`config.mk`:
```
export PLATFORM = asap7
export DESIGN_NAME = pipreg_elastic
export DESIGN_NICKNAME = d
export VERILOG_FILES = /design/src/rtl/pipreg_elastic.sv
export SDC_FILE = /design/constraint.sdc
export NUM_CORES = 1
export LEC_CHECK = 0
export BUFFER_PORTS_ARGS = -buffer_cell BUFx4_ASAP7_75t_R
export CAP_MARGIN = 30
export CORE_ASPECT_RATIO = 0.7
export CORE_UTILIZATION = 40
export CORNER = TC
export DETAILED_ROUTE_END_ITERATION = 7
export PLACE_DENSITY = 0.66
export SLEW_MARGIN = 40
export SYNTH_ARGS = -nofsm -noshare
export SYNTH_HDL_FRONTEND = slang
export SYNTH_SLANG_ARGS = --single-unit
```
`constraint.sdc`:
```
# times in ps, capacitances in fF
create_clock -name clk -period 250 [get_ports clk]
set_clock_uncertainty 5 [all_clocks]
set_input_delay 37.5 -clock clk [delete_from_list [all_inputs] [get_ports clk]]
set_output_delay 37.5 -clock clk [all_outputs]
set_load 1 [all_outputs]
```
`src/rtl/pipreg_elastic.sv`:
```
// pipreg_elastic
//   Elastic pipeline register chain of DEPTH slots. Each slot carries a
//   control field and a data field with a valid bit. Entries move towards
//   the output one slot per cycle whenever the slot ahead frees up, so a
//   stalled output compacts the pipe before it starts refusing input.
//   Each slot can be killed independently. Data/ctrl registers only load
//   when a live entry moves in, so bubbles do not toggle the datapath.
//
// Ports
//   clk        in   rising-edge clock
//   rst_n      in   synchronous active-low reset, clears all slots
//   in_valid   in   upstream entry present
//   in_ready   out  slot 0 can accept this cycle (combinational)
//   in_ctrl    in   control field of incoming entry
//   in_data    in   data field of incoming entry
//   kill       in   kill[i] cancels the entry in slot i (slot 0 = input side)
//   out_valid  out  output slot holds a live, unkilled entry
//   out_ready  in   downstream accepts this cycle
//   out_ctrl   out  output slot control, forced to 0 on a bubble
//   out_data   out  output slot data, never masked
//   occupancy  out  number of registered valid bits (ignores this cycle's kill)
module pipreg_elastic #(
    parameter int DATA_W = 32,
    parameter int CTRL_W = 8,
    parameter int DEPTH  = 2
) (
    input  logic                         clk,
    input  logic                         rst_n,
    input  logic                         in_valid,
    output logic                         in_ready,
    input  logic [CTRL_W-1:0]            in_ctrl,
    input  logic [DATA_W-1:0]            in_data,
    input  logic [DEPTH-1:0]             kill,
    output logic                         out_valid,
    input  logic                         out_ready,
    output logic [CTRL_W-1:0]            out_ctrl,
    output logic [DATA_W-1:0]            out_data,
    output logic [$clog2(DEPTH+1)-1:0]   occupancy
);

    localparam int OCC_W = $clog2(DEPTH + 1);

    logic [DEPTH-1:0]  valid_q;
    logic [CTRL_W-1:0] ctrl_q [DEPTH];
    logic [DATA_W-1:0] data_q [DEPTH];

    logic [DEPTH-1:0]  ev;      // valid after this cycle's kill
    logic [DEPTH:0]    ready;   // ready[i]: slot i may take a new entry
    logic [DEPTH-1:0]  src_v;   // effective valid of the entry behind slot i
    logic [CTRL_W-1:0] src_c [DEPTH];
    logic [DATA_W-1:0] src_d [DEPTH];

    // Ready propagates from the output back towards the input: a slot frees
    // up if it is empty (or killed) or its occupant moves forward this cycle.
    always_comb begin
        ev           = valid_q & ~kill;
        ready        = '0;
        ready[DEPTH] = out_ready;
        for (int unsigned j = 0; j < DEPTH; j++) begin
            ready[DEPTH-1-j] = ~ev[DEPTH-1-j] | ready[DEPTH-j];
        end
    end

    for (genvar g = 0; g < DEPTH; g++) begin : g_src
        if (g == 0) begin : g_head
            assign src_v[g] = in_valid;
            assign src_c[g] = in_ctrl;
            assign src_d[g] = in_data;
        end else begin : g_body
            assign src_v[g] = ev[g-1];
            assign src_c[g] = ctrl_q[g-1];
            assign src_d[g] = data_q[g-1];
        end
    end

    always_ff @(posedge clk) begin
        if (!rst_n) begin
            valid_q <= '0;
            for (int unsigned i = 0; i < DEPTH; i++) begin
                ctrl_q[i] <= '0;
                data_q[i] <= '0;
            end
        end else begin
            for (int unsigned i = 0; i < DEPTH; i++) begin
                // A slot that is not ready necessarily holds a live entry.
                valid_q[i] <= ready[i] ? src_v[i] : 1'b1;
                if (ready[i] && src_v[i]) begin
                    ctrl_q[i] <= src_c[i];
                    data_q[i] <= src_d[i];
                end
            end
        end
    end

    always_comb begin
        occupancy = '0;
        for (int unsigned i = 0; i < DEPTH; i++) begin
            occupancy = occupancy + OCC_W'(valid_q[i]);
        end
    end

    assign in_ready  = ready[0];
    assign out_valid = ev[DEPTH-1];
    assign out_ctrl  = ctrl_q[DEPTH-1] & {CTRL_W{out_valid}};
    assign out_data  = data_q[DEPTH-1];

endmodule

```
`asap7_excerpts/config.mk`:
```
# Excerpt of asap7/config.mk
# The design's config.mk overrides what is set with ?=.
export DONT_USE_CELLS          = *x1p*_ASAP7* *xp*_ASAP7*
export DONT_USE_CELLS          += SDF* ICG*
export IO_PLACER_H             ?= M4
export IO_PLACER_V             ?= M5
export PLACE_DENSITY ?= 0.60
export MIN_ROUTING_LAYER       ?= M2
export MIN_CLK_ROUTING_LAYER   ?= M4
export MAX_ROUTING_LAYER       ?= M7
```
`asap7_excerpts/tech.lef`:
```
# Excerpt of asap7/lef/asap7_tech_1x_201209.lef
LAYER M1
  TYPE ROUTING ;
  DIRECTION VERTICAL ;
  PITCH 0.036 ;
  WIDTH 0.018 ;
END M1
LAYER M2
  TYPE ROUTING ;
  DIRECTION HORIZONTAL ;
  WIDTH 0.018 ;
  PITCH 0.045 0.036 ;
END M2
LAYER M3
  TYPE ROUTING ;
  DIRECTION VERTICAL ;
  PITCH 0.036 ;
  WIDTH 0.018 ;
END M3
LAYER M4
  TYPE ROUTING ;
  DIRECTION HORIZONTAL ;
  PITCH 0.048 ;
  WIDTH 0.024 ;
END M4
LAYER M5
  TYPE ROUTING ;
  DIRECTION VERTICAL ;
  PITCH 0.048 ;
  WIDTH 0.024 ;
END M5
LAYER M6
  TYPE ROUTING ;
  DIRECTION HORIZONTAL ;
  PITCH 0.064 ;
  WIDTH 0.032 ;
END M6
LAYER M7
  TYPE ROUTING ;
  DIRECTION VERTICAL ;
  PITCH 0.064 ;
  WIDTH 0.032 ;
  TYPE ROUTING ;
  DIRECTION VERTICAL ;
END M7
# Excerpt of asap7/lef/asap7sc7p5t_28_R_1x_220121a.lef
SITE asap7sc7p5t
  CLASS CORE ;
  SIZE 0.054 BY 0.270 ;
END asap7sc7p5t
```
`asap7_excerpts/setRC.tcl`:
```
# Excerpt of asap7/setRC.tcl
# kohm/um and fF/um, for estimates until the routed wires are extracted.
set_layer_rc -layer M2 -resistance 4.62311E-02 -capacitance 1.84542E-01
set_layer_rc -layer M3 -resistance 3.63251E-02 -capacitance 1.53955E-01
set_layer_rc -layer M4 -resistance 2.03083E-02 -capacitance 1.89434E-01
set_layer_rc -layer M5 -resistance 1.93005E-02 -capacitance 1.71593E-01
set_layer_rc -layer M6 -resistance 1.18619E-02 -capacitance 1.76146E-01
set_layer_rc -layer M7 -resistance 1.25311E-02 -capacitance 1.47030E-01
set_wire_rc -signal -resistance 3.23151E-02 -capacitance 1.73323E-01
set_wire_rc -clock -resistance 5.13971E-02 -capacitance 1.44549E-01
```
`asap7_excerpts/cells.lib`:
```
/* An excerpt, not the whole library; the values are those that the flow read. Cells: for some kinds
   of gate, the type with the most total area after synthesis of run 1. It also covers part of the
   worst setup path after layout of run 1. Delay tables are given for some arcs of that path, cut to
   the rows and columns near its slews and loads. All files have the units and conditions of the
   first. Other cells, attributes and tables are omitted. */
/* asap7/lib/NLDM/asap7sc7p5t_AO_RVT_TT_nldm_211120.lib.gz */
library (asap7sc7p5t_AO_RVT_TT_nldm_211120) {
  delay_model : table_lookup;
  capacitive_load_unit (1,ff);
  leakage_power_unit : "1pW";
  time_unit : "1ps";
  voltage_unit : "1V";
  input_threshold_pct_fall : 50;
  input_threshold_pct_rise : 50;
  nom_temperature : 25;
  nom_voltage : 0.7;
  output_threshold_pct_fall : 50;
  output_threshold_pct_rise : 50;
  slew_lower_threshold_pct_fall : 10;
  slew_lower_threshold_pct_rise : 10;
  slew_upper_threshold_pct_fall : 90;
  slew_upper_threshold_pct_rise : 90;
  operating_conditions (PVT_0P7V_25C) {
    process : 1;
    temperature : 25;
    voltage : 0.7;
  }
  cell (AO21x1_ASAP7_75t_R) {
    area : 0.08748;
    leakage_power () {
      value : 121.333;
    }
    pin (Y) {
      direction : output;
      function : "(A1 * A2) + (B)";
    }
    pin (A1) {
      direction : input;
      capacitance : 0.556025;
      rise_capacitance : 0.556025;
      fall_capacitance : 0.547479;
    }
    pin (A2) {
      direction : input;
      capacitance : 0.57002;
      rise_capacitance : 0.57002;
      fall_capacitance : 0.56961;
    }
    pin (B) {
      direction : input;
      capacitance : 0.570737;
      rise_capacitance : 0.56451;
      fall_capacitance : 0.570737;
    }
  }
}
/* asap7/lib/NLDM/asap7sc7p5t_INVBUF_RVT_TT_nldm_220122.lib.gz */
library (asap7sc7p5t_INVBUF_RVT_TT_nldm_211120) {
  lu_table_template (delay_template_7x7_x1) {
    variable_1 : input_net_transition;
    variable_2 : total_output_net_capacitance;
  }
  cell (BUFx2_ASAP7_75t_R) {
    area : 0.0729;
    leakage_power () {
      value : 136.426;
    }
    pin (Y) {
      direction : output;
      function : "A";
    }
    pin (A) {
      direction : input;
      capacitance : 0.534279;
      rise_capacitance : 0.534279;
      fall_capacitance : 0.53423;
    }
  }
  cell (BUFx6f_ASAP7_75t_R) {
    area : 0.1458;
    pin (Y) {
      direction : output;
      function : "A";
      timing () {
        related_pin : "A";
        timing_sense : positive_unate;
        timing_type : combinational;
        cell_fall (delay_template_7x7_x1) {
          index_1 ("10, 20, 40");
          index_2 ("5.76, 11.52");
          values ( \
            "19.9362, 23.7036", \
            "23.4789, 27.2467", \
            "29.6023, 33.501" \
          );
        }
      }
    }
    pin (A) {
      direction : input;
      capacitance : 1.20287;
      rise_capacitance : 1.20169;
      fall_capacitance : 1.20287;
    }
  }
}
/* asap7/lib/NLDM/asap7sc7p5t_OA_RVT_TT_nldm_211120.lib.gz */
library (asap7sc7p5t_OA_RVT_TT_nldm_211120) {
  cell (OAI22x1_ASAP7_75t_R) {
    area : 0.1458;
    leakage_power () {
      value : 175.944;
    }
    pin (Y) {
      direction : output;
      function : "(!A1 * !A2) + (!B1 * !B2)";
    }
    pin (A1) {
      direction : input;
      capacitance : 1.07027;
      rise_capacitance : 1.05422;
      fall_capacitance : 1.07027;
    }
    pin (A2) {
      direction : input;
      capacitance : 1.2082;
      rise_capacitance : 1.2082;
      fall_capacitance : 1.20629;
    }
    pin (B1) {
      direction : input;
      capacitance : 0.978748;
      rise_capacitance : 0.977069;
      fall_capacitance : 0.978748;
    }
    pin (B2) {
      direction : input;
      capacitance : 1.12179;
      rise_capacitance : 1.12179;
      fall_capacitance : 1.1063;
    }
  }
}
/* asap7/lib/NLDM/asap7sc7p5t_SEQ_RVT_TT_nldm_220123.lib */
library (asap7sc7p5t_SEQ_RVT_TT_nldm_220123) {
  lu_table_template (delay_template_7x7) {
    variable_1 : input_net_transition;
    variable_2 : total_output_net_capacitance;
  }
  cell (DFFHQNx1_ASAP7_75t_R) {
    area : 0.2916;
    leakage_power () {
      value : 229.737;
    }
    pin (QN) {
      direction : output;
      function : "IQN";
      timing () {
        related_pin : "CLK";
        timing_sense : non_unate;
        timing_type : rising_edge;
        cell_fall (delay_template_7x7) {
          index_1 ("20, 40, 80");
          index_2 ("1.44, 2.88, 5.76");
          values ( \
            "55.6394, 63.9543, 76.3841", \
            "61.2689, 69.5821, 82.014", \
            "69.0054, 77.3232, 89.7627" \
          );
        }
      }
    }
    pin (CLK) {
      direction : input;
      capacitance : 0.474736;
      rise_capacitance : 0.474467;
      fall_capacitance : 0.474736;
    }
    pin (D) {
      direction : input;
      capacitance : 0.558822;
      rise_capacitance : 0.558822;
      fall_capacitance : 0.555706;
    }
    ff (IQN,IQNN) {
      clocked_on : "CLK";
      next_state : "!D";
    }
  }
}
/* asap7/lib/NLDM/asap7sc7p5t_SIMPLE_RVT_TT_nldm_211120.lib.gz */
library (asap7sc7p5t_SIMPLE_RVT_TT_nldm_211120) {
  lu_table_template (delay_template_7x7_x1) {
    variable_1 : input_net_transition;
    variable_2 : total_output_net_capacitance;
  }
  cell (NOR2x1_ASAP7_75t_R) {
    area : 0.08748;
    pin (Y) {
      direction : output;
      function : "(!A * !B)";
      timing () {
        related_pin : "B";
        timing_sense : negative_unate;
        timing_type : combinational;
        cell_rise (delay_template_7x7_x1) {
          index_1 ("5, 10, 20, 40");
          index_2 ("0.72, 1.44");
          values ( \
            "8.21993, 11.1629", \
            "9.71345, 12.7294", \
            "12.2779, 15.8252", \
            "15.6756, 20.4139" \
          );
        }
      }
    }
    pin (A) {
      direction : input;
      capacitance : 1.00136;
      rise_capacitance : 0.963743;
      fall_capacitance : 1.00136;
    }
    pin (B) {
      direction : input;
      capacitance : 1.01718;
      rise_capacitance : 1.01718;
      fall_capacitance : 1.01471;
    }
  }
  cell (OR2x6_ASAP7_75t_R) {
    area : 0.17496;
    pin (Y) {
      direction : output;
      function : "(A) + (B)";
      timing () {
        related_pin : "B";
        timing_sense : positive_unate;
        timing_type : combinational;
        cell_fall (delay_template_7x7_x1) {
          index_1 ("5, 10, 20");
          index_2 ("2.88, 5.76");
          values ( \
            "25.7207, 28.5642", \
            "27.1127, 29.956", \
            "29.7347, 32.5773" \
          );
        }
      }
    }
    pin (A) {
      direction : input;
      capacitance : 1.01676;
      rise_capacitance : 1.01676;
      fall_capacitance : 1.01614;
    }
    pin (B) {
      direction : input;
      capacitance : 1.00292;
      rise_capacitance : 0.98079;
      fall_capacitance : 1.00292;
    }
  }
  cell (OR3x1_ASAP7_75t_R) {
    area : 0.08748;
    leakage_power () {
      value : 98.7865;
    }
    pin (Y) {
      direction : output;
      function : "(A) + (B) + (C)";
    }
    pin (A) {
      direction : input;
      capacitance : 0.591509;
      rise_capacitance : 0.591509;
      fall_capacitance : 0.589412;
    }
    pin (B) {
      direction : input;
      capacitance : 0.553062;
      rise_capacitance : 0.541743;
      fall_capacitance : 0.553062;
    }
    pin (C) {
      direction : input;
      capacitance : 0.553348;
      rise_capacitance : 0.540973;
      fall_capacitance : 0.553348;
    }
  }
}
```
Yosys cells after proc, flatten, opt, wreduce, memory -nomap -nowiden:

Memories as Yosys holds them, arrays and structs flattened.
Index checks and enable logic that the tools add are counted.

* add/sub/neg operators: 1
* muxes and demuxes: 13
* bitwise gates (word level): 11
* reduce and logical (&&, ||, !) cells: 2

Operators with widths (count)
* two-way mux 32 bit: 2
* two-way mux 8 bit: 2
* two-way mux 1 bit: 9
* AND 8 bit: 1
* bitwise OR 1 bit: 6
* adder 1 x 1 -> 2 bit: 1
* AND 2 bit: 1
* logical AND 1 bit: 2
* NOT 1 bit: 2
* NOT 2 bit: 1

* bits in registers: 2
* memory bits (writable): 80
* input port bits: 46
* output and inout port bits: 44
* word-level logic and storage cells: 30
* memories kept: 2

Memories
* data_q: depth 2, bits a word 32, rd ports 2, clocked after Yosys merged registers in 0, wr ports 2, line 45 `logic [DATA_W-1:0] data_q [DEPTH];`
* ctrl_q: depth 2, bits a word 8, rd ports 2, clocked after Yosys merged registers in 0, wr ports 2, line 44 `logic [CTRL_W-1:0] ctrl_q [DEPTH];`

Longest topological paths before layout:

Gate-level depths: netlist of run 1.

* depth in word-level cells: 10
* gate-level depth with buffers: 5
* gate-level depth less buffers: 3

Least setup slack after synthesis of run 1:

Ideal clock, no wire load.

* path kind: reg-to-reg
* from: register valid_q[0]
* to: memory data_q[0][23]
* setup time: 20.1 ps
* arrival time: 206.2 ps
* required time: 224.9 ps
* path slack: 18.7 ps
* cell stages (with the launch flop): 6
* path buffers: 2
* period minus slack after synthesis: 231.3 ps
* cells stage by stage: DFFHQNx1 OR5x1 BUFx6f NAND2x2 BUFx3 OA211x2

RTL lines
* from (decl): line 43 `logic [DEPTH-1:0] valid_q;`
* from (signal, indexed assignment): line 86 `valid_q[i] <= ready[i] ? src_v[i] : 1'b1;`
* to (decl): line 45

Worst setup path in the final report of run 1:

* from: register valid_q[1]
* to: output out_ctrl[4]

* longest elaborated chain between the ends: 2

Ends and longest elaborated chain
* AND 2 bit: line 56 `ev = valid_q & ~kill;`
* AND 8 bit: line 104 `assign out_ctrl = ctrl_q[DEPTH-1] & {CTRL_W{out_valid}};`
* to (decl): line 36 `output logic [CTRL_W-1:0] out_ctrl,`

No other way between the ends.

Cells and area after synthesis of run 1, for the excerpt's cell types:

Cells by type
* DFFHQNx1: count 82, area 23.911 sq um
* OAI22x1: count 40, area 5.832 sq um
* BUFx2: count 50, area 3.645 sq um
* AO21x1: count 40, area 3.499 sq um
* OR3x1: count 40, area 3.499 sq um
* NOR2x1: count 10, area 0.875 sq um
* BUFx6f: count 4, area 0.583 sq um
* other types (11): count 138, area 10.439 sq um
* all cells: count 404, area 52.284 sq um

Worst setup path after layout of run 1, arc by arc:

With extracted wires. A load is pins plus wire; the timer also models wire resistance, so a delay can differ from the table's value at that load.

* path kind: reg-to-output
* launch clock arrival: 64.7 ps

Arc by arc
* DFFHQNx1: arc CLK -> QN, edges rise -> fall, input wire delay 0.0 ps, input slew 26.9 ps, fanout 2, load capacitance 1.46 fF, arc delay 57.7 ps
* BUFx3: arc A -> Y, edges fall -> fall, input wire delay 0.1 ps, input slew 25.1 ps, fanout 2, load capacitance 1.79 fF, arc delay 24.1 ps
* OR2x6: arc B -> Y, edges fall -> fall, input wire delay 0.1 ps, input slew 9.2 ps, fanout 3, load capacitance 5.27 fF, arc delay 28.9 ps
* BUFx6f: arc A -> Y, edges fall -> fall, input wire delay 1.0 ps, input slew 15.0 ps, fanout 4, load capacitance 5.87 fF, arc delay 21.4 ps
* NOR2x1: arc B -> Y, edges fall -> rise, input wire delay 0.7 ps, input slew 12.1 ps, fanout 1, load capacitance 1.10 fF, arc delay 11.9 ps
* BUFx4f: arc A -> Y, edges rise -> rise, input wire delay 0.1 ps, input slew 17.0 ps, fanout 1, load capacitance 1.20 fF, arc delay 18.5 ps

* arrival time: 229.3 ps
* required time: 207.5 ps
* path slack: -21.8 ps

==> results of run 1 <==
==> routing by layer <==
| metal | vias up | track usage | wire length (um) | share of wire |
|---|---|---|---|---|
| M1 | 1512 | - | - | - |
| M2 | 1971 | 0.166 | 453 | 0.41 |
| M3 | 207 | 0.139 | 507 | 0.45 |
| M4 | 54 | 0.0374 | 112 | 0.10 |
| M5 | 0 | 0.0215 | 42 | 0.038 |
| M6 | 0 | 0 | 0 | 0 |
| M7 | - | 0 | 0 | 0 |
==> worst max path at each step <==
stage / start / slack [ps] / endpoint
floorplan: valid_q[0]$_SDFF_PN0_ / 19 / data_q[0][23]$_SDFFCE_PN0P_
global placement: kill[0] / 3 / in_ready
detailed placement: kill[0] / 2 / in_ready
CTS: valid_q[1]$_SDFF_PN0_ / -24 / out_ctrl[2]
global route: valid_q[1]$_SDFF_PN0_ / -31 / out_ctrl[3]
finish: valid_q[1]$_SDFF_PN0_ / -22 / out_ctrl[4]
==> area by class of cell <==
class,count,share of cell area
Tap cell,70,0.0299
Sequential cell,82,0.351
Inverter,76,0.0492
Timing Repair Buffer,152,0.240
Clock inverter,4,0.00577
Multi-Input combinational cell,179,0.292
Clock buffer,12,0.0327
==> through the flow <==
| step | area (um2) | std cells | util |
|---|---|---|---|
| floorplan | 52.3 | 404 | - |
| CTS | 64.4 | 538 | 0.501 |
| finish | 68.2 | 575 | 0.530 |
| detailed placement | 59.8 | 514 | 0.465 |
| global placement | 59.8 | 514 | 0.465 |
| global route | 68.2 | 575 | 0.530 |
==> repair_timing <==
action | 4_1_cts | 5_1_grt
gates resized for setup | 39 | 22
hold buffers | 0 | 28
endpoints found under the setup margin | 10 | 53
gates cloned | 3 | 7
hold endpoints to repair | 0 | 28
setup buffers | 5 | 3
pin swaps | 3 | 3
==> power breakdown <==
group / switching [mW] / internal (mW)
clock: 0.150 / 0.193
sequential: 0.0107 / 0.405
combinational: 0.0468 / 0.0670
==> synth_stat cells <==
| cell | n |
|---|---|
| BUFx12f | 1 |
| BUFx3 | 12 |
| OA31x2 | 1 |
| NAND2x2 | 1 |
| INVx1 | 76 |
| AO21x1 | 40 |
| OA21x2 | 2 |
| BUFx6f | 4 |
| BUFx2 | 50 |
| OA211x2 | 40 |
| OR2x2 | 2 |
| OAI21x1 | 1 |
| XOR2x2 | 1 |
| OR5x1 | 1 |
| OR3x1 | 40 |
| OAI22x1 | 40 |
| NOR2x1 | 10 |
| DFFHQNx1 | 82 |
==> flip-flops by register name (all words and copies together), names as in the netlist <==
signal	flops
data_q	64
ctrl_q	16
valid_q	2
==> cell usage in the layout, fill, tap and decap left out, drive strengths merged <==
| cell | instances |
|---|---|
| BUF | 164 |
| DFFHQN | 82 |
| INV | 80 |
| OR3 | 40 |
| OAI22 | 40 |
| AO21 | 40 |
| OA211 | 40 |
| NOR2 | 10 |
| OA21 | 2 |
| OR2 | 2 |
| OR5 | 1 |
| XOR2 | 1 |
| OAI21 | 1 |
| OA31 | 1 |
| NAND2 | 1 |
==> cells by family after synthesis <==
family / synth area share
buf+inv: 0.170
compound gates: 0.278
flops: 0.457
simple gates: 0.0920
xor+xnor: 0.00307
==> impl_metrics.sql, run 1 <==
INSERT INTO impl_metrics (metric_group, metric, value, unit) VALUES
('run_status', 'run_status', 'complete, but fails checks', ''),
('run_status', 'failed_checks', 'negative setup slack', ''),
('critical_path', 'critical_path.reg2reg.endpoint', 'data_q[0][4]$_SDFFCE_PN0P_', ''),
('drt', 'vias', '3744', ''),
('synthesis', 'synth_top_area_cell', 'DFFHQNx1', ''),
('critical_path', 'cp-end-kind', 'output port', ''),
('worst_hold_path', 'worstHoldPathType', 'in2reg', ''),
('layout', 'layout-area-overhead-vs-synth', '30.4', '%'),
('cts', 'clkTransAtPathRegs', '27', 'ps'),
('synthesis', 'netlist-cell-type-count', '18', ''),
('critical_path', 'crit_arrival', '229', 'ps'),
('critical_path', 'worst_path_largest_cell_delay', '58', 'ps'),
('placed_design', 'place_congestion', '0.544', ''),
('worst_hold_path', 'min_to', 'data_q[0][28]$_SDFFCE_PN0P_', ''),
('synthesis', 'synth-seq-cells', '82', ''),
('placed_design', 'preCtsSetupSlack', '1.74', 'ps'),
('floorplanning', 'die_w', '15.7', 'um'),
('cts', 'htree_levels', '3', ''),
('drt', 'route.detailed.drc', '0', ''),
('power', 'power.density_cell_area', '12800', 'nW/um2'),
('synthesis', 'yosysTopAreaCellShare', '0.457', ''),
('critical_path', 'path_buf_inv', '3', ''),
('power', 'total_power', '873', 'uW'),
('floorplanning', 'die_height', '11.6', 'um'),
('critical_path', 'criticalPathCategory', 'reg2out', ''),
('layout', 'post_route_cells_drive_above_1_share', '0.438', ''),
('critical_path', 'timing.critical_path.max_delay_family', 'buffers and inverters', ''),
('layout', 'antenna_cells_inserted', '0', ''),
('floorplanning', 'initial_core_util', '0.407', ''),
('run', 'cap_viol_max_count', '0', ''),
('floorplanning', 'design.die.area', '181', 'um2'),
('sta', 'period_minus_ws_final', '272', 'ps'),
('sta', 'setup_viol', '51', ''),
('synthesis', 'synth_nets', '450', ''),
('drt', 'route.final.wire_length', '1.12', 'mm'),
('sta', 'timing.final.ws_setup', '-21.8', 'ps'),
('sta', 'finalCritPeriodShare', '1.09', ''),
('worst_hold_path', 'worstHoldStart', 'in_data[28]', ''),
('worst_hold_path', 'worst_hold_path.num_cells', '2', ''),
('sta', 'slew_violations', '0', ''),
('cts', 'clock_tree_from_tritoncts', 'built', ''),
('drt', 'first_pass_iters', '4', ''),
('critical_path', 'start_kind', 'flop', ''),
('global_routing', 'gr-total-overflow', '0', ''),
('cts', 'root_buffer', 'BUFx4', ''),
('sta', 'highest_attainable_clock_frequency', '3680', 'MHz'),
('critical_path', 'cp_slowest_cell', 'DFFHQNx1', ''),
('placed_design', 'port_buffers', '89', ''),
('floorplanning', 'placeable_core_area', '129', 'um2'),
('cts', 'clkLatencyLatePin', '65', 'ps'),
('power', 'max-vdd-ir-drop', '3.74', 'mV'),
('floorplanning', 'boundaryPins', '90', ''),
('drt', 'post_drt_wl_per_cell', '1.94', 'um'),
('critical_path', 'worstSetupPathDepth', '5', ''),
('sta', 'worstMarginPinSlew', '73.9', 'ps'),
('critical_path', 'timing.critical_path.fanout_max', '4', ''),
('cts', 'cts-buffers-inserted', '9', ''),
('sta', 'worst_slew_margin_rel', '0.769', ''),
('critical_path', 'ff2ff_path_depth', '6', ''),
('sta', 'timing.hold.ws', '3.62', 'ps'),
('global_routing', 'first_global_vias', '3435', ''),
('synthesis', 'synth_top_cells_by_area', 'DFFHQNx1, OAI22x1, OA211x2', ''),
('sta', 'timing.final.hold_violations', '0', ''),
('layout', 'nNetsFinal', '546', ''),
('sta', 'final.setup.tns', '-445', 'ps'),
('drt', 'postRouteAntennaNets', '0', ''),
('placed_design', 'place_hpwl', '709', 'um'),
('critical_path', 'required', '208', 'ps'),
('layout', 'multi_input_area', '19.9', 'um2'),
('critical_path', 'timing.critical_path.cells', 'BUFx3 > OR2x6 > BUFx6f > NOR2x1 > BUFx4f', ''),
('cts', 'clockBufferDepth', '2', '');
No activity file was read; power rests on OpenSTA's default activity.
==> run 2: changes to the inputs <==
--- a/config.mk
+++ b/config.mk
@@ -10,8 +10,10 @@
 export CORE_ASPECT_RATIO = 0.7
 export CORE_UTILIZATION = 40
 export CORNER = TC
+export CTS_CLUSTER_DIAMETER = 15
 export DETAILED_ROUTE_END_ITERATION = 7
 export PLACE_DENSITY = 0.66
+export RECOVER_POWER = 50
 export SLEW_MARGIN = 40
 export SYNTH_ARGS = -nofsm -noshare
 export SYNTH_HDL_FRONTEND = slang
==> impl_metrics.sql, run 2 (same netlist as run 1, synthesis figures left out) <==
INSERT INTO impl_metrics (metric_group, metric, value, unit) VALUES
('run_status', 'run_status', 'complete, but fails checks', ''),
('run_status', 'failed_checks', 'negative setup slack', ''),
('layout', 'leading_cell_type_in_the_layout_fill_and_taps_excluded', 'BUFx4', ''),
('cts', 'clkLatencyLatePin', '65', 'ps'),
('drt', 'vias', '3716', ''),
('critical_path', 'timing.critical_path.fanout_max', '4', ''),
('layout', 'biggestRegsByFlops', 'data_q x64, ctrl_q x16, valid_q x2', ''),
('cts', 'clockBufferDepth', '2', ''),
('worst_hold_path', 'worstHoldPathType', 'in2reg', ''),
('power', 'power.leakage', '71.2', 'nW'),
('drt', 'route.final.wire_length', '1.12', 'mm'),
('placed_design', 'preCtsSetupSlack', '1.74', 'ps'),
('cts', 'clock_tree_from_tritoncts', 'built', ''),
('floorplanning', 'boundaryPins', '90', ''),
('placed_design', 'placement.cell_area', '59.8', 'um2'),
('global_routing', 'grt.busiest_layer', 'M2', ''),
('critical_path', 'path_buf_inv', '3', ''),
('floorplanning', 'die_height', '11.6', 'um'),
('drt', 'post_drt_wl_per_cell', '1.94', 'um'),
('layout', 'largest_register_ff_count', '64', ''),
('sta', 'worst_slew_margin_rel', '0.688', ''),
('sta', 'highest_attainable_clock_frequency', '3680', 'MHz'),
('critical_path', 'crit_arrival', '229', 'ps'),
('cts', 'clkTransAtPathRegs', '27', 'ps'),
('sta', 'final.setup.tns', '-473', 'ps'),
('power', 'total_power', '872', 'uW'),
('placed_design', 'port_buffers', '89', ''),
('layout', 'most-common-layout-cells', 'BUFx4, DFFHQNx1, INVx1', ''),
('global_routing', 'grt_max_degree', '42', ''),
('global_routing', 'grt_pass1_wl', '1.71', 'mm'),
('sta', 'timing.final.hold_violations', '0', ''),
('drt', 'route.detailed.drc', '0', ''),
('drt', 'first_pass_iters', '4', ''),
('layout', 'post_route_cells_drive_above_1_share', '0.438', ''),
('cts', 'numClockSinks', '82', ''),
('power', 'power.density_cell_area', '12800', 'nW/um2'),
('floorplanning', 'design.die.area', '181', 'um2'),
('drt', 'postRouteAntennaNets', '0', ''),
('critical_path', 'cp_slowest_cell', 'DFFHQNx1', ''),
('global_routing', 'first_global_vias', '3435', ''),
('global_routing', 'grt_use_m2', '0.166', ''),
('placed_design', 'place_congestion', '0.544', ''),
('critical_path', 'criticalPathCategory', 'reg2out', ''),
('run', 'cap_viol_max_count', '0', ''),
('critical_path', 'worst_path_largest_cell_delay', '58', 'ps'),
('layout', 'final_core_util', '0.530', ''),
('sta', 'setup_viol', '81', ''),
('global_routing', 'gr-usage-m3', '0.139', ''),
('sta', 'timing.hold.ws', '3.67', 'ps'),
('cts', 'cts-buffers-inserted', '9', ''),
('sta', 'period_minus_ws_final', '272', 'ps'),
('sta', 'slew_violations', '0', ''),
('global_routing', 'gr-total-overflow', '0', ''),
('critical_path', 'timing.critical_path.cells', 'BUFx3 > OR2x6 > BUFx6f > NOR2x1 > BUFx4f', ''),
('placed_design', 'dp_cells', '514', ''),
('floorplanning', 'number_of_placement_rows', '35', ''),
('critical_path', 'cp-end-kind', 'output port', ''),
('floorplanning', 'die_w', '15.7', 'um'),
('critical_path', 'required', '208', 'ps'),
('sta', 'worstMarginPinSlew', '100', 'ps'),
('global_routing', 'use_m4', '0.0374', ''),
('drt', 'avgViaCountPerCell', '6.46', ''),
('layout', 'finalNonFillerCells', '575', ''),
('sta', 'timing.final.ws_setup', '-21.7', 'ps'),
('sta', 'finalCritPeriodShare', '1.09', ''),
('layout', 'regMostFlops', 'data_q', ''),
('layout', 'num-fill-cells', '628', ''),
('layout', 'antenna_cells_inserted', '0', ''),
('cts', 'htree_levels', '3', ''),
('global_routing', 'grtUsageTotal', '0.0741', ''),
('sta', 'rsz0062_at_grt', 'yes', ''),
('cts', 'root_buffer', 'BUFx4', ''),
('power', 'max-vdd-ir-drop', '3.74', 'mV'),
('floorplanning', 'initial_core_util', '0.407', ''),
('floorplanning', 'placeable_core_area', '129', 'um2'),
('layout', 'layout-area-overhead-vs-synth', '30.3', '%'),
('critical_path', 'start_kind', 'flop', ''),
('placed_design', 'place_hpwl', '709', 'um'),
('drt', 'drt_first_iter_violations', '67', ''),
('critical_path', 'timing.critical_path.max_delay_family', 'buffers and inverters', ''),
('layout', 'post-route-cell-area', '68.1', 'um2'),
('layout', 'nNetsFinal', '546', '');
## run 2: cell count changes in the layout (fill, tap and decap cells not counted)
cell | before | now
BUFx3 | 15 | 16
BUFx6f | 19 | 18
## run 2: layer usage
metal  part of all wire  routed length, um
M5                0.038                 42
M2                 0.41                453
M6                    0                  0
M3                 0.45                507
M7                    0                  0
M4                 0.10                114
## run 2: path summary, 6_finish.rpt
check	cells after the start	from	slack, ps	end
worst max-delay path	5	valid_q[1]$_SDFF_PN0_	-22	out_ctrl[4]
worst min-delay path	2	in_data[28]	4	data_q[0][28]$_SDFFCE_PN0P_
worst max register to register	6	valid_q[0]$_SDFF_PN0_	-9	data_q[0][4]$_SDFFCE_PN0P_
worst min register to register	1	data_q[0][35]$_SDFFCE_PN0P_	47	data_q[0][35]$_SDFFCE_PN0P_
## run 2: what timing repair did
| action | 4_1_cts | 5_1_grt |
|---|---|---|
| gates cloned | 3 | 7 |
| pin swaps | 3 | 3 |
| hold endpoints to repair | 0 | 28 |
| setup endpoints to repair | 10 | 53 |
| hold buffers | 0 | 28 |
| resized for setup | 39 | 22 |
| setup buffers | 5 | 3 |
## run 2: final cells by class
cell class              instances  area, um2  share of cell area
flip-flops and latches         82       23.9               0.351
well taps                      70       2.04              0.0300
clock inverters                 4      0.394             0.00578
repair buffers                152       16.3               0.239
multi-input cells             179       19.9               0.292
clock buffers                  12       2.23              0.0327
inverters                      76       3.35              0.0492
## run 2: report_power, final
group / switching, mW / internal [mW]
Clock: 0.149 / 0.193
Sequential: 0.0107 / 0.405
Combinational: 0.0468 / 0.0668
Total: 0.207 / 0.665
==> run 3: changes to the inputs <==
--- a/config.mk
+++ b/config.mk
@@ -10,7 +10,9 @@
 export CORE_ASPECT_RATIO = 0.7
 export CORE_UTILIZATION = 40
 export CORNER = TC
+export CTS_BUF_LIST = BUFx4_ASAP7_75t_R BUFx8_ASAP7_75t_R BUFx16f_ASAP7_75t_R
 export CTS_CLUSTER_DIAMETER = 15
+export CTS_CLUSTER_SIZE = 20
 export DETAILED_ROUTE_END_ITERATION = 7
 export PLACE_DENSITY = 0.66
 export RECOVER_POWER = 50
==> impl_metrics.sql, run 3 (same netlist as run 1, synthesis figures left out) <==
INSERT INTO impl_metrics (metric_group, metric, value, unit) VALUES
('cts', 'cts-buffers-inserted', '9', ''),
('layout', 'layout-area-overhead-vs-synth', '29.4', '%'),
('floorplanning', 'boundaryPins', '90', ''),
('power', 'intPower', '626', 'uW'),
('power', 'total_power', '832', 'uW'),
('layout', 'antenna_cells_inserted', '0', ''),
('global_routing', 'first_global_vias', '3446', ''),
('cts', 'numClockSinks', '82', ''),
('layout', 'post_route_cells_drive_above_1_share', '0.434', ''),
('layout', 'multi_input_area', '19.9', 'um2'),
('sta', 'finalCritPeriodShare', '1.09', ''),
('floorplanning', 'placeable_core_area', '129', 'um2'),
('cts', 'clock_tree_from_tritoncts', 'built', ''),
('sta', 'worstMarginPinSlew', '103', 'ps'),
('floorplanning', 'die_height', '11.6', 'um'),
('sta', 'timing.final.hold_violations', '0', ''),
('worst_hold_path', 'worstHoldPathType', 'in2reg', ''),
('placed_design', 'place_congestion', '0.544', ''),
('critical_path', 'ff2ff_setup_slack', '-8', 'ps'),
('drt', 'postRouteAntennaNets', '0', ''),
('drt', 'route.detailed.drc', '0', ''),
('floorplanning', 'design.die.area', '181', 'um2'),
('critical_path', 'crit_arrival', '229', 'ps'),
('global_routing', 'gr-total-overflow', '0', ''),
('floorplanning', 'initial_core_util', '0.407', ''),
('power', 'comb_power_share', '0.135', ''),
('layout', 'largest_register_ff_count', '64', ''),
('layout', 'regMostFlops', 'data_q', ''),
('critical_path', 'timing.critical_path.fanout_max', '4', ''),
('critical_path', 'worst_path_largest_cell_delay', '58', 'ps'),
('power', 'total_switching_power', '206', 'uW'),
('sta', 'worst_slew_margin_rel', '0.679', ''),
('critical_path', 'cp_slowest_cell', 'DFFHQNx1', ''),
('floorplanning', 'number_of_placement_rows', '35', ''),
('layout', 'finalNonFillerCells', '572', ''),
('layout', 'nNetsFinal', '543', ''),
('sta', 'setup_viol', '85', ''),
('sta', 'rsz0062_at_grt', 'yes', ''),
('critical_path', 'cp-end-kind', 'output port', ''),
('power', 'max-vdd-ir-drop', '3.67', 'mV'),
('layout', 'leading_cell_type_in_the_layout_fill_and_taps_excluded', 'BUFx4', ''),
('sta', 'slew_violations', '0', ''),
('drt', 'wirelength_m2', '449', 'um'),
('cts', 'clkTransAtPathRegs', '27', 'ps'),
('layout', 'area_used_by_sequential_logic_in_the_layout', '23.9', 'um2'),
('drt', 'drt_first_iter_violations', '62', ''),
('drt', 'm4_wirelength', '107', 'um'),
('layout', 'most-common-layout-cells', 'BUFx4, DFFHQNx1, INVx1', ''),
('drt', 'detailroute.wirelength.m3', '501', 'um'),
('cts', 'clockBufferDepth', '2', ''),
('floorplanning', 'die_w', '15.7', 'um'),
('power', 'seqPwrFrac', '0.500', ''),
('sta', 'period_minus_ws_final', '272', 'ps'),
('layout', 'num-fill-cells', '632', ''),
('global_routing', 'grtUsageTotal', '0.0742', ''),
('cts', 'htree_levels', '3', ''),
('global_routing', 'grt_max_degree', '42', ''),
('critical_path', 'criticalPathCategory', 'reg2out', ''),
('placed_design', 'port_buffers', '89', ''),
('critical_path', 'required', '208', 'ps'),
('layout', 'final_core_util', '0.526', ''),
('power', 'power.leakage', '71.0', 'nW'),
('cts', 'root_buffer', 'BUFx4', ''),
('cts', 'clkLatencyLatePin', '65', 'ps'),
('placed_design', 'dp_cells', '514', ''),
('global_routing', 'grt_pass1_wl', '1.71', 'mm'),
('drt', 'vias', '3738', ''),
('drt', 'post_drt_wl_per_cell', '1.93', 'um'),
('power', 'power.switching_fraction', '0.247', ''),
('sta', 'timing.final.ws_setup', '-21.8', 'ps'),
('sta', 'timing.hold.ws', '3.86', 'ps'),
('run_status', 'failed_checks', 'negative setup slack', ''),
('placed_design', 'place_hpwl', '709', 'um'),
('critical_path', 'timing.critical_path.cells', 'BUFx3 > OR2x6 > BUFx6f > NOR2x1 > BUFx4f', ''),
('drt', 'avgViaCountPerCell', '6.53', ''),
('power', 'power.density_cell_area', '12300', 'nW/um2'),
('run_status', 'run_status', 'complete, but fails checks', ''),
('drt', 'route.final.wire_length', '1.10', 'mm'),
('drt', 'first_pass_iters', '2', ''),
('critical_path', 'start_kind', 'flop', ''),
('sta', 'final.setup.tns', '-530', 'ps'),
('sta', 'highest_attainable_clock_frequency', '3680', 'MHz'),
('run', 'cap_viol_max_count', '0', ''),
('layout', 'biggestRegsByFlops', 'data_q x64, ctrl_q x16, valid_q x2', ''),
('power', 'power.share.clock', '0.365', '');
run 3: changes by cell type in the layout (fill, tap and decap cells not counted):
cell / previous run / this run
BUFx10: 2 / 1
BUFx6f: 18 / 16
BUFx12f: 5 / 7
BUFx16f: 0 / 3
BUFx2: 28 / 26
BUFx24: 3 / 0
run 3: worst paths after layout:
path	startpoint	endpoint	cells after the start
min	in_data[28]	data_q[0][28]$_SDFFCE_PN0P_	2
max reg2reg	valid_q[0]$_SDFF_PN0_	data_q[0][6]$_SDFFCE_PN0P_	7
min reg2reg	data_q[0][35]$_SDFFCE_PN0P_	data_q[0][35]$_SDFFCE_PN0P_	1
max	valid_q[1]$_SDFF_PN0_	out_ctrl[3]	5
run 3: layout make-up:
cell class / count / share of cell area
clock buffers: 12 / 0.0278
clock inverters: 4 / 0.00582
inverters: 76 / 0.0496
multi-input cells: 179 / 0.294
flip-flops and latches: 82 / 0.353
well taps: 70 / 0.0302
repair buffers: 149 / 0.239
run 3: worst max-delay path, delay by kind of cell, from the launching register on:
family / cells / cell delay, ps
buffers and inverters: 3 / 64
DFF: 1 / 58
and+or+nand+nor: 2 / 41
run 3: what timing repair did:
action,in CTS,in global routing
hold buffers,0,26
setup buffers,5,3
cloned,3,6
setup endpoints to repair,11,52
pin swaps,2,2
gates resized for setup,38,22
endpoints found under the hold margin,0,26
run 3: stage by stage:
| stage | worst slack (ps) | area [um2] |
|---|---|---|
| floorplan | 18.7 | 52.3 |
| global placement | 3.06 | 59.8 |
| detailed placement | 1.74 | 59.8 |
| CTS | -24.0 | 64.1 |
| global route | -30.4 | 67.7 |
| finish | -21.8 | 67.7 |
run 3: routing by layer:
layer  global-route usage  share of wire  vias to the layer above
M1                      -              -                     1506
M2                  0.168           0.41                     1965
M3                  0.137           0.45                      214
M4                 0.0335          0.097                       53
M5                 0.0256          0.042                        0
M6                      0              0                        0
M7                      0              0                        -
run 3: power by group through the flow:
stage / Sequential (mW) / Clock [mW] / Combinational (mW)
floorplan: 0.431 / 0 / 0.0691
global placement: 0.432 / 0 / 0.0986
detailed placement: 0.432 / 0 / 0.0997
CTS: 0.416 / 0.307 / 0.103
global route: 0.417 / 0.319 / 0.117
finish: 0.416 / 0.304 / 0.112
